**src/rtl/counter_updn_mod.sv**
```systemverilog
// Up/down modulo-(MAX_VAL+1) counter with parallel load, wrap or saturate mode,
// registered compare flag and a combinational carry for building longer chains.
module counter_updn_mod #(
    parameter int          WIDTH   = 8,
    parameter int unsigned MAX_VAL = 255,
    parameter bit          SAT     = 1'b0
) (
    input  logic             CLK,
    input  logic             RST_,
    input  logic             CE,
    input  logic             CI,
    input  logic             M,
    input  logic             LD,
    input  logic [WIDTH-1:0] D,
    input  logic [WIDTH-1:0] CMP,
    output logic [WIDTH-1:0] Q,
    output logic             CO,
    output logic             TC,
    output logic             MATCH
);

    localparam logic [WIDTH-1:0] MAX_Q = MAX_VAL[WIDTH-1:0];

    generate
        if (WIDTH < 2 || WIDTH > 32) begin : g_bad_width
            $error("counter_updn_mod: WIDTH must be in 2..32");
        end
        if (MAX_VAL == 0 || 64'(MAX_VAL) > ((64'd1 << WIDTH) - 64'd1)) begin : g_bad_max
            $error("counter_updn_mod: MAX_VAL must be in 1..2**WIDTH-1");
        end
    endgenerate

    logic [WIDTH-1:0] q_reg;
    logic [WIDTH-1:0] q_next;
    logic [WIDTH-1:0] q_inc;
    logic [WIDTH-1:0] q_dec;
    logic             co_reg;
    logic             co_next;
    logic             match_reg;
    logic             count_en;
    logic             at_zero;
    logic             at_max;

    assign count_en = CE & CI;
    assign at_zero  = (q_reg == '0);
    assign at_max   = (q_reg == MAX_Q);
    assign q_inc    = q_reg + 1'b1;
    assign q_dec    = q_reg - 1'b1;

    // Carry-out is purely combinational so a cascaded stage sees it in the same cycle.
    assign TC = count_en & (M ? at_zero : at_max);

    always_comb begin
        q_next  = q_reg;
        co_next = 1'b0;
        if (LD) begin
            q_next = (D > MAX_Q) ? MAX_Q : D;
        end else if (count_en) begin
            if (!M) begin
                if (!at_max) begin
                    q_next  = q_inc;
                    co_next = SAT & (q_inc == MAX_Q);
                end else begin
                    q_next  = SAT ? q_reg : '0;
                    co_next = ~SAT;
                end
            end else begin
                if (!at_zero) begin
                    q_next  = q_dec;
                    co_next = SAT & (q_dec == '0);
                end else begin
                    q_next  = SAT ? q_reg : MAX_Q;
                    co_next = ~SAT;
                end
            end
        end
    end

    always_ff @(posedge CLK) begin
        if (!RST_) begin
            q_reg     <= '0;
            co_reg    <= 1'b0;
            match_reg <= 1'b0;
        end else begin
            q_reg     <= q_next;
            co_reg    <= co_next;
            match_reg <= (q_next == CMP);
        end
    end

    assign Q     = q_reg;
    assign CO    = co_reg;
    assign MATCH = match_reg;

endmodule

```
**config.mk**
```make
export PLATFORM = asap7
export DESIGN_NAME = counter_updn_mod
export DESIGN_NICKNAME = d
export VERILOG_FILES = /design/src/rtl/counter_updn_mod.sv
export SDC_FILE = /design/constraint.sdc
export NUM_CORES = 1
export LEC_CHECK = 0
export ABC_AREA = 1
export BUFFER_PORTS_ARGS = -buffer_cell BUFx2_ASAP7_75t_R
export CAP_MARGIN = 5
export CORE_MARGIN = 1
export CORE_UTILIZATION = 30
export CORNER = TC
export CTS_CLUSTER_SIZE = 8
export DETAILED_ROUTE_END_ITERATION = 10
export PLACE_DENSITY_LB_ADDON = 0.1
export SYNTH_ARGS = -nofsm -noshare
export SYNTH_HDL_FRONTEND = slang
export SYNTH_SLANG_ARGS = --single-unit
```
**constraint.sdc**
```tcl
# times in ps, capacitances in fF
create_clock -name CLK -period 260 [get_ports CLK]
set_clock_uncertainty 20 [all_clocks]
set_input_delay 26 -clock CLK [delete_from_list [all_inputs] [get_ports CLK]]
set_output_delay 26 -clock CLK [all_outputs]
set_load 2 [all_outputs]
```
### Word level (Yosys, flattened, before mapping)

Index checks and enable logic that the tools add are counted.

| storage, ports and cells | value |
|---|---|
| bits in registers | 10 |
| input bits | 22 |
| logic and storage cells | 22 |
| output and inout bits | 11 |

| cells by class | value |
|---|---|
| muxes and demuxes | 9 |
| reduce and logical (&&, ||, !) cells | 2 |
| $add $sub $neg | 2 |
| bitwise operators | 4 |
| equal/unequal tests | 2 |

Operators with widths:

| operator | number |
|---|---|
| $mux W8 | 5 |
| $add A8 B1 Y8 const B | 1 |
| $eq A8 B8 Y1 | 1 |
| $eq A8 B8 Y1 const B | 1 |
| $logic_not A8 Y1 | 1 |
| $sub A8 B1 Y8 const B | 1 |
| $mux W1 | 4 |
| $reduce_or A3 Y1 | 1 |
| $and A1 B1 Y1 | 2 |
| $not A1 Y1 | 2 |

### Logic depth before layout (Yosys ltp)

Gate-level depths: netlist (run 1).

| depth | value |
|---|---|
| depth after elaboration | 6 |
| mapped depth | 12 |
| gate-level depth less buffers | 11 |

### Least setup slack after synthesis (run 1)

Ideal clock, no wire load.

| timing path | value |
|---|---|
| path kind | flip-flop to flip-flop |
| start point | register q_reg[0] (netlist: Q[0]) |
| end point | register match_reg (netlist: MATCH) |
| cell stages (with the launch flop) | 12 |
| setup time | 20.7 ps |
| required time | 219.3 ps |
| arrival time | 247.3 ps |
| clock period less this slack | 288.0 ps |
| setup slack | -28.0 ps |
| path buffers | 1 |
| cell sequence | DFFHQNx1 BUFx12f NOR2x2 NAND2x2 AOI21x1 NAND2x1 AND2x2 OAI21x1 XOR2x1 NOR2x1 NAND2x1 NOR3x1 |

| between the ends | value |
|---|---|
| cells in the longest elaborated chain, start to end | 6 |
| elaborated cells on any way between the ends | 10 |
| those cells by class | add/sub (2); eq/ne (2); mux (5); reduce/logical (1) |

RTL lines:

| element | line | text |
|---|---|---|
| start: declaration | 33 | `logic [WIDTH-1:0] q_reg;` |
| start signal: assignment | 85 | `q_reg <= q_next;` |
| $add A8 B1 Y8 (tied with other cells) | 47 | `assign q_inc = q_reg + 1'b1;` |
| $mux W8, on equally long branches | 60, 68 |  |
| $mux W8 | 59 | `if (!M) begin` |
| $mux W8 (*) | 58 | `end else if (count_en) begin` |
| $mux W8 (*) | 56 | `if (LD) begin` |
| $eq A8 B8 Y1 (*) | 87 | `match_reg <= (q_next == CMP);` |
| end signal: assignment | 87 |  |
| end: declaration | 39 | `logic match_reg;` |

Mark *: on every way between the ends. The rest lies on a longest branch, timed or not.
A chain may end at the register's enable or synchronous reset.

### Worst setup path after layout (run 1)

| timing path | value |
|---|---|
| start point | register q_reg[3] (netlist: Q[3]) |
| end point | output port TC |

| between the ends | value |
|---|---|
| cells in the longest elaborated chain, start to end | 3 |
| elaborated cells on any way between the ends | 4 |
| those cells by class | eq/ne (1); mux (1); bitwise (1); reduce/logical (1) |

RTL lines:

| element | line | text |
|---|---|---|
| $eq A8 B8 Y1 or $logic_not A8 Y1 (tied branches) | 46, 45 |  |
| $mux W1 (*) | 51 | `assign TC = count_en & (M ? at_zero : at_max);` |
| $and A1 B1 Y1 (*) | 51 |  |
| end: declaration | 18 | `output logic TC,` |

Marks and branches as above.

==> summary.md, run 1 <==
| Metric | Value |
|---|---|
| Post-synth top cells | `INVx1, OAI21x1, NOR2x1` |
| Grt ovf | `0` |
| R2r startpoint | `Q[0]` |
| Num ports | `33` |
| Failing checks | `setup timing` |
| Tmin final | `294 ps` |
| Die Ht | `9.32 microns` |
| Area of the multi-input gates | `11.6 sq um` |
| Hold Path End | `MATCH` |
| Die span in x | `9.32 microns` |
| Post-DR wirelength/cell | `1.31 microns` |
| Syn nets | `162` |
| Hold WC Path Type | `input port to flop` |
| Clk slew on worst S/H paths | `19 ps` |
| Synthesized cell area | `16.1 sq um` |
| Status | `complete, but fails checks` |
| Synth Flop Type | `DFFHQNx1` |
| Area grow syn2layout | `47.2%` |
| Post-synthesis area per instance | `0.115 sq um` |
| Number of global-route vias before repair | `1343` |
| Asr flop ratio synth | `0` |
| Total routed wirelength | `344 microns` |
| Core Region | `51.2 sq um` |
| Top cells by area, synth | `DFFHQNx1, OAI21x1, AOI21x1` |
| Hold_sp | `CMP[7]` |
| Share of post-route cells with drive strength above 1 | `0.540` |
| Max Buffers Root-to-Sink | `2` |
| Final hold violation count | `0` |
| Ant diodes | `0` |
| CP Class | `flop to primary output` |
| Setup TNS | `-87.3 ps` |
| Total track usage | `0.0527` |
| Post-route DRC | `0` |
| Initial core utilization | `0.314` |
| Port bufs | `32` |
| Crit path largest cell delay | `71 ps` |
| Worst Slack Setup Final | `-34.3 ps` |
| Clk root buf | `BUFx2` |
| Crit path capture type | `primary output` |
| Seq pwr share | `0.312` |
| Net Sw Frac | `0.363` |
| Worst-case reg-to-reg path depth | `12` |
| Largest net degree at the start of global routing | `9` |
| Global-route wire length before repair | `584 microns` |
| Slew Limit Fails | `0` |
| Sequential standard cell area | `2.93 sq um` |
| Overall Power | `166 uW` |
| Pre-antenna DRT Iters | `3` |
| Leakage power | `0.0208 uW` |
| Pint | `106 uW` |
| CP arrival | `248 ps` |
| CP max-delay cell | `DFFHQNx1` |
| Pwr/cell area | `7030 nW/um^2` |
| Post-DRT Antenna Nets | `0` |
| Comb pwr share | `0.530` |
| Initial drt markers | `1` |
| Post-synthesis cell type count | `22` |
| Row count | `26` |
| RR Endpoint | `MATCH` |
| Worst-Margin Slew | `59.0 ps` |
| Peak VDD IR | `1.33 mV` |
| Worst skew pair latency | `39 ps` |
| Critical path fanouts, max | `4` |
| Utilization after layout | `0.463` |
| Dpl hpwl | `301 microns` |
| NetSw | `60.4 uW` |
| Total number of vias | `1297` |
| Cell taking the most area after synthesis | `DFFHQNx1` |
| Num CTS Buffers | `3` |
| NumNets Final | `235` |
| Critical Path Source | `Q[3]` |
| Worst endpoint required time | `214 ps` |
| Unrepaired setup endpoints after global routing | `true` |
| CP Cell Sequence | `NOR2x2 -> NAND3x1 -> AOI21x1 -> NAND3x1 -> BUFx3 -> NOR2x2 -> BUFx6f` |
| Routability Congestion | `0.537` |
| Synthesized instance count | `140` |
| Die area | `86.9 sq um` |
| Cell Area, Placed | `21.8 sq um` |
| Sink Count | `10` |
| # setup viols final | `5` |
| Final worst-path cycle share | `1.13` |
| Via density | `4.93` |
| Register area share after synthesis | `0.181` |
| Max-Cap Viols | `0` |
| Startpoint types | `flop` |
| TritonCTS clock tree | `built` |
| Fillers | `281` |
| Final instance area | `23.7 sq um` |
| Worst R2R Setup Slack | `-32 ps` |
| F_max | `3400 MHz` |
| Slew HR | `0.816` |
| Synth warnings | `1` |
| Clk pwr share | `0.158` |
| Yosys top cell area share | `0.181` |
| Synth Register Bits | `10` |
| H-tree levels | `1` |
| Hold path depth | `3` |
-- kinds of logic after synthesis --
family / count (synthesis) / share of synthesized area
AND/OR/NAND/NOR: 55 / 0.353
XOR/XNOR: 9 / 0.0916
AO/OA/AOI/OAI: 37 / 0.260
flip-flops: 10 / 0.181
buffers and inverters: 29 / 0.114
-- power groups by stage --
stage	Sequential, uW	Combinational [uW]	Clock [uW]
4_1_cts	52.0	86.9	26.9
2_1_floorplan	52.4	57.0	0
3_3_place_gp	53.4	80.0	0
3_5_place_dp	53.5	80.4	0
5_1_grt	52.2	92.4	27.9
6_report	52.0	88.1	26.3
-- state kept, by name, indices dropped and copies added, names as in the netlist --
register / flops
Q: 8
CO: 1
MATCH: 1
-- stage by stage --
| step | cells | setup WS, ps | hold slack, ps |
|---|---|---|---|
| 3_5_place_dp | 246 | -34.2 | 37.8 |
| 2_1_floorplan | 140 | -26.2 | 8.57 |
| 3_3_place_gp | 246 | -33.6 | 38.1 |
| 4_1_cts | 260 | -38.7 | 0.829 |
| 5_1_grt | 263 | -45.5 | 1.19 |
| 6_report | 263 | -34.3 | 1.48 |
-- layout by cell type (no fill, tap or decap), types with 6 or more instances in the layout --
master | netlist | layout
BUFx2 | 0 | 35
DFFHQNx1 | 10 | 9
BUFx3 | 4 | 36
AND2x2 | 11 | 10
OAI21x1 | 18 | 18
NAND2x1 | 9 | 9
INVx1 | 18 | 18
AOI21x1 | 14 | 14
NOR2x1 | 16 | 15
BUFx6f | 1 | 6
-- repair_timing --
| action | CTS | global route |
|---|---|---|
| setup endpoints to repair | 4 | 6 |
| resized for setup | 4 | 2 |
| pin swaps | 10 | 7 |
| setup buffers | 10 | 3 |
| hold endpoints to repair | 4 | 0 |
| hold buffers | 1 | 0 |
-- critical path: cells and delay by family (launching register included) --
family | cells | cell delay, ps
flip-flops | 1 | 71
AO/OA/AOI/OAI | 1 | 18
AND/OR/NAND/NOR | 4 | 76
buffers and inverters | 2 | 43
-- metal layers --
layer	GRT usage	up-vias	routed length (microns)	share of wire
M1	-	574	-	-
M2	0.110	657	134	0.39
M3	0.106	47	167	0.49
M4	0.0192	19	26	0.076
M5	0.0210	0	15	0.044
M6	0	0	0	0
M7	0	-	0	0
-- layout make-up --
class                           count  area share
Clock buffer                        3     0.00924
Inverter                           23      0.0456
Multi-Input combinational cell    101       0.489
Sequential cell                    10       0.124
Tap cell                           52      0.0640
Timing Repair Buffer               74       0.268
-- worst max-delay path by stage --
stage | end | slack (ps) | cells after the start
floorplan | MATCH | -26 | 11
global placement | MATCH | -34 | 10
detailed placement | MATCH | -34 | 9
CTS | TC | -39 | 7
global route | TC | -45 | 7
finish | TC | -34 | 7
Power figures use the tool's default switching activity.
==> run 2: changes to the inputs <==
- REMOVE_ABC_BUFFERS: not set -> 1
==> run 2 against run 1 <==
Effect of this change: the flow still finishes with violations (setup timing); count of clock-buffer cells in the layout grew 1; total power grew 4.1%; first-iteration DRC count grew to 21 times the previous value; final cell count shrank 1.1%; non-clock buffer count shrank 4; global-route usage shrank 0.27 points; wire length shrank 4.1%; register-to-register slack lost 3 ps; clock power grew 33%; fmax shrank 0.27%; critical endpoint is now MATCH; largest cell class unchanged.
==> summary.md, run 2 (synthesized netlist as in run 1, its figures left out) <==
| Metric | Value |
|---|---|
| Seq pwr share | `0.297` |
| CP arrival | `302 ps` |
| Post-DR wirelength/cell | `1.27 microns` |
| Tmin final | `295 ps` |
| H-tree levels | `1` |
| Number of global-route vias before repair | `1384` |
| Worst endpoint required time | `267 ps` |
| Net Sw Frac | `0.359` |
| Clk slew on worst S/H paths | `21 ps` |
| Port bufs | `32` |
| Initial drt markers | `21` |
| Hold_sp | `D[2]` |
| Grt ovf | `0` |
| WHS | `7.49 ps` |
| Dpl ws | `-33.8 ps` |
| Ant diodes | `0` |
| Total number of vias | `1314` |
| Slew HR | `0.825` |
| Clk pwr share | `0.202` |
| Leakage power | `0.0201 uW` |
| Pre-antenna DRT Iters | `3` |
| Num CTS Buffers | `3` |
| Critical path fanouts, max | `5` |
| Critical Path Source | `Q[2]` |
| Max Buffers Root-to-Sink | `2` |
| Pint | `111 uW` |
| Post-DRT Antenna Nets | `0` |
| Num ports | `33` |
| Final worst-path cycle share | `1.13` |
| Worst Slack Setup Final | `-35.1 ps` |
| Largest net degree at the start of global routing | `9` |
| Die area | `86.9 sq um` |
| Core Region | `51.2 sq um` |
| Comb pwr share | `0.500` |
| Row count | `26` |
| Final hold violation count | `0` |
| Total track usage | `0.0500` |
| Slew Limit Fails | `0` |
| Initial core utilization | `0.314` |
| Commonest non-fill, non-tap cell in the layout | `BUFx2` |
| Startpoint types | `flop` |
| Worst skew pair latency | `40 ps` |
| Failing checks | `setup timing` |
| Unrepaired setup endpoints after global routing | `true` |
| Die Ht | `9.32 microns` |
| Max reg flops | `8` |
| TritonCTS clock tree | `built` |
| Total routed wirelength | `330 microns` |
| Post-route DRC | `0` |
| Dpl hpwl | `303 microns` |
| Sink Count | `10` |
| Crit path capture type | `flop` |
| CP Class | `flop to flop` |
| Global-route wire length before repair | `567 microns` |
| F_max | `3390 MHz` |
| Fillers | `288` |
| Placed insts | `249` |
| Routability Congestion | `0.499` |
| Die span in x | `9.32 microns` |
| Post-Layout Cell Count | `260` |
| # setup viols final | `4` |
| Max-Cap Viols | `0` |
| Hold WC Path Type | `input port to flop` |
| Via density | `5.05` |
| Clk root buf | `BUFx2` |
| Commonest cells after routing, fill and taps aside | `BUFx2, BUFx3, INVx1, OAI21x1, NOR2x1` |
| Share of post-route cells with drive strength above 1 | `0.538` |
| NumNets Final | `231` |
| Worst-Margin Slew | `56.0 ps` |
| Area of the multi-input gates | `11.7 sq um` |
| Sequential standard cell area | `2.93 sq um` |
| NetSw | `62.2 uW` |
| Area grow syn2layout | `45.7%` |
| Status | `complete, but fails checks` |
| Peak VDD IR | `1.24 mV` |
| R2r startpoint | `Q[2]` |
| Pwr/cell area | `7390 nW/um^2` |
run 2: changes by cell type in the layout (fill, tap and decap cells not counted), sizes merged:
cell,before,now
BUF,77,74
run 2: critical path, stage by stage (launching register included):
cell and delay [ps]:
DFFHQNx2 76, NOR2x2 24, NAND3x1 18, AOI21x1 16, BUFx3 24, NAND2x2 11, AND2x2 22, OAI21x1 12
XOR2x2 36, NAND2x1 12, NOR3x1 11
run 2: worst paths after layout:
check                           cells after the start    end  slack (ps)
worst max-delay path                               10  MATCH         -35
worst min-delay path                                4   Q[2]           7
worst max register to register                     10  MATCH         -35
worst min register to register                      4     CO          86
run 2: metal layers:
layer,up-vias,wire [microns],GRT usage,share of wire
M5,0,21,0.0230,0.064
M2,680,127,0.101,0.38
M7,-,0,0,0
M1,567,-,-,-
M6,0,0,0,0
M4,22,16,0.0150,0.048
M3,45,165,0.104,0.50
run 2: cell type report:
cell class                      instances  share of cell area
Tap cell                               52              0.0647
Clock buffer                            4              0.0143
Timing Repair Buffer                   70               0.251
Multi-Input combinational cell        101               0.499
Sequential cell                        10               0.125
Inverter                               23              0.0460
run 2: per-stage QoR:
step | total power (uW) | instance area (sq um) | TNS, ps | util
final | 173 | 23.4 | -84.2 | 0.458
after global routing | 179 | 23.4 | -136 | 0.458
after CTS | 173 | 23.3 | -102 | 0.455
after detailed placement | 136 | 22.1 | -57.7 | 0.431
after global placement | 135 | 22.1 | -40.4 | 0.431
after floorplan | 104 | 15.3 | -106 | -
run 2: what timing repair did:
| action | CTS | global route |
|---|---|---|
| pin swaps | 4 | 5 |
| hold buffers | 2 | 0 |
| setup endpoints to repair | 4 | 7 |
| endpoints found under the hold margin | 5 | 0 |
| setup buffers | 4 | 2 |
| gates resized for setup | 7 | 1 |
run 2: power groups by stage:
stage          combinational, uW  clock (uW)  sequential, uW
2_1_floorplan               49.1           0            55.2
3_3_place_gp                82.3           0            53.0
3_5_place_dp                82.9           0            53.0
4_1_cts                     86.2        35.6            51.5
5_1_grt                     90.7        37.1            51.6
6_report                    86.7        35.0            51.5
==> run 3: changes to the inputs <==
--- a/config.mk
+++ b/config.mk
@@ -8,3 +8,3 @@
 export ABC_AREA = 1
-export BUFFER_PORTS_ARGS = -buffer_cell BUFx2_ASAP7_75t_R
+export BUFFER_PORTS_ARGS = -buffer_cell BUFx4_ASAP7_75t_R
 export CAP_MARGIN = 5
==> constraint.sdc (replaced) <==
# times in ps, capacitances in fF
create_clock -name CLK -period 260 [get_ports CLK]
set_clock_uncertainty 20 [all_clocks]
set_input_delay 52 -clock CLK [delete_from_list [all_inputs] [get_ports CLK]]
set_output_delay 52 -clock CLK [all_outputs]
set_load 2 [all_outputs]
==> run 3 against run 2 <==
Effect of this change: wire length increased by 0.30%; register-to-register slack got worse by 4 ps; count of clock-buffer cells in the layout unchanged; sequential power about the same; the run still ends with setup timing unresolved; highest routed layer unchanged; critical path type is now flop to primary output.
==> summary.md, run 3 (synthesized netlist as in run 1, its figures left out) <==
| Metric | Value |
|---|---|
| Initial drt markers | `7` |
| Failing checks | `setup timing` |
| Routability Congestion | `0.511` |
| Worst-Margin Slew | `56.4 ps` |
| Port bufs | `32` |
| Max-Cap Viols | `0` |
| Hold WC Path Type | `input port to flop` |
| NetSw | `64.2 uW` |
| Pwr/cell area | `7260 nW/um^2` |
| Total routed wirelength | `331 microns` |
| Core Region | `51.2 sq um` |
| WHS | `20.9 ps` |
| Ant diodes | `0` |
| Num ports | `33` |
| Dpl hpwl | `298 microns` |
| Clk root buf | `BUFx2` |
| # setup viols final | `8` |
| Critical path fanouts, max | `4` |
| Post-DR wirelength/cell | `1.23 microns` |
| Sink Count | `10` |
| Total number of vias | `1324` |
| Total track usage | `0.0505` |
| Slew HR | `0.824` |
| Die Ht | `9.32 microns` |
| Largest net degree at the start of global routing | `9` |
| Area of the multi-input gates | `11.8 sq um` |
| Clk slew on worst S/H paths | `21 ps` |
| CP Class | `flop to primary output` |
| Worst endpoint required time | `188 ps` |
| CP arrival | `229 ps` |
| Global-route wire length before repair | `577 microns` |
| Number of global-route vias before repair | `1446` |
| Grt ovf | `0` |
| Seq pwr share | `0.274` |
| Routed M2 length | `128 microns` |
| Via density | `4.92` |
| CP max-delay cell | `DFFHQNx1` |
| Setup TNS | `-112 ps` |
| Top layer in use | `M5` |
| Unrepaired setup endpoints after global routing | `true` |
| Initial core utilization | `0.314` |
| Share of post-route cells with drive strength above 1 | `0.567` |
| Post-DRT Antenna Nets | `0` |
| Worst Slack Setup Final | `-41.4 ps` |
| Status | `complete, but fails checks` |
| Slew Limit Fails | `0` |
| Overall Power | `187 uW` |
| Final hold violation count | `0` |
| Post-route DRC | `0` |
| Sequential standard cell area | `2.93 sq um` |
| Leakage power | `0.0245 uW` |
| Pint | `123 uW` |
| M3 WL | `162 microns` |
| Crit path capture type | `primary output` |
| Die span in x | `9.32 microns` |
| Commonest non-fill, non-tap cell in the layout | `BUFx3` |
| Commonest cells after routing, fill and taps aside | `BUFx3, BUFx4, OAI21x1, INVx1, NOR2x1` |
| Die area | `86.9 sq um` |
| H-tree levels | `1` |
| Crit path largest cell delay | `66 ps` |
| F_max | `3320 MHz` |
| Fillers | `294` |
| Area grow syn2layout | `60.3%` |
| CP Cell Sequence | `AND2x2 -> NAND2x2 -> OAI21x1 -> NAND3x1 -> NOR2x1 -> BUFx4f` |
| Row count | `26` |
| Worst skew pair latency | `39 ps` |
| Startpoint types | `flop` |
| Clk pwr share | `0.186` |
| Pre-antenna DRT Iters | `2` |
| Net Sw Frac | `0.343` |
| TritonCTS clock tree | `built` |
| Tmin final | `301 ps` |
| Max Buffers Root-to-Sink | `2` |
| Final worst-path cycle share | `1.16` |
| DR WL M4 | `17 microns` |
| Num CTS Buffers | `3` |
| NumNets Final | `240` |
| Peak VDD IR | `1.50 mV` |
| Hold Buf Count CTS | `0` |
| Max reg flops | `8` |
| Comb pwr share | `0.539` |
==> run 3: power by group through the flow <==
stage	Combinational, uW	Clock (uW)	Sequential, uW
floorplan	49.1	0	55.2
global placement	87.5	0	52.9
detailed placement	87.9	0	52.9
CTS	97.2	35.7	51.3
global route	105	37.0	51.5
finish	101	34.8	51.4
==> run 3: critical path, delay by kind of cell, from the launching register on <==
family	cells	cell delay [ps]
AO/OA/AOI/OAI	1	14
buffers and inverters	1	22
flip-flops	1	66
AND/OR/NAND/NOR	4	86
==> run 3: worst paths after layout <==
check                           startpoint  slack, ps  endpoint  cells after the start
worst max-delay path                  Q[4]        -41        TC                      6
worst min-delay path                  RST_         21      Q[1]                      2
worst max register to register        Q[2]        -39     MATCH                     11
worst min register to register        Q[7]         88      Q[7]                      5
==> run 3: final cells by class <==
type                            instances  area share
Inverter                               23      0.0458
Sequential cell                        10       0.114
Timing Repair Buffer                   79       0.313
Tap cell                               52      0.0588
Clock buffer                            4      0.0130
Multi-Input combinational cell        101       0.456
==> run 3: metal layers <==
metal,track usage,vias up
M1,-,586
M2,0.103,671
M3,0.105,43
M4,0.0136,24
M5,0.0245,0
M6,0,0
M7,0,-
==> run 3: repair_timing <==
item | 4_1_cts | 5_1_grt
resized for setup | 19 | 11
endpoints found under the setup margin | 6 | 13
pin swaps | 20 | 10
hold endpoints to repair | 0 | 0
setup buffers | 12 | 4
==> run 3: per-stage QoR <==
stage | util | setup WS (ps) | instance area [sq um] | instances
final | 0.504 | -41.4 | 25.8 | 269
after global routing | 0.504 | -50.4 | 25.8 | 269
after CTS | 0.491 | -48.2 | 25.2 | 266
after detailed placement | 0.451 | -31.7 | 23.1 | 250
after global placement | 0.451 | -31.5 | 23.1 | 250
after floorplan | - | -61.5 | 15.3 | 134
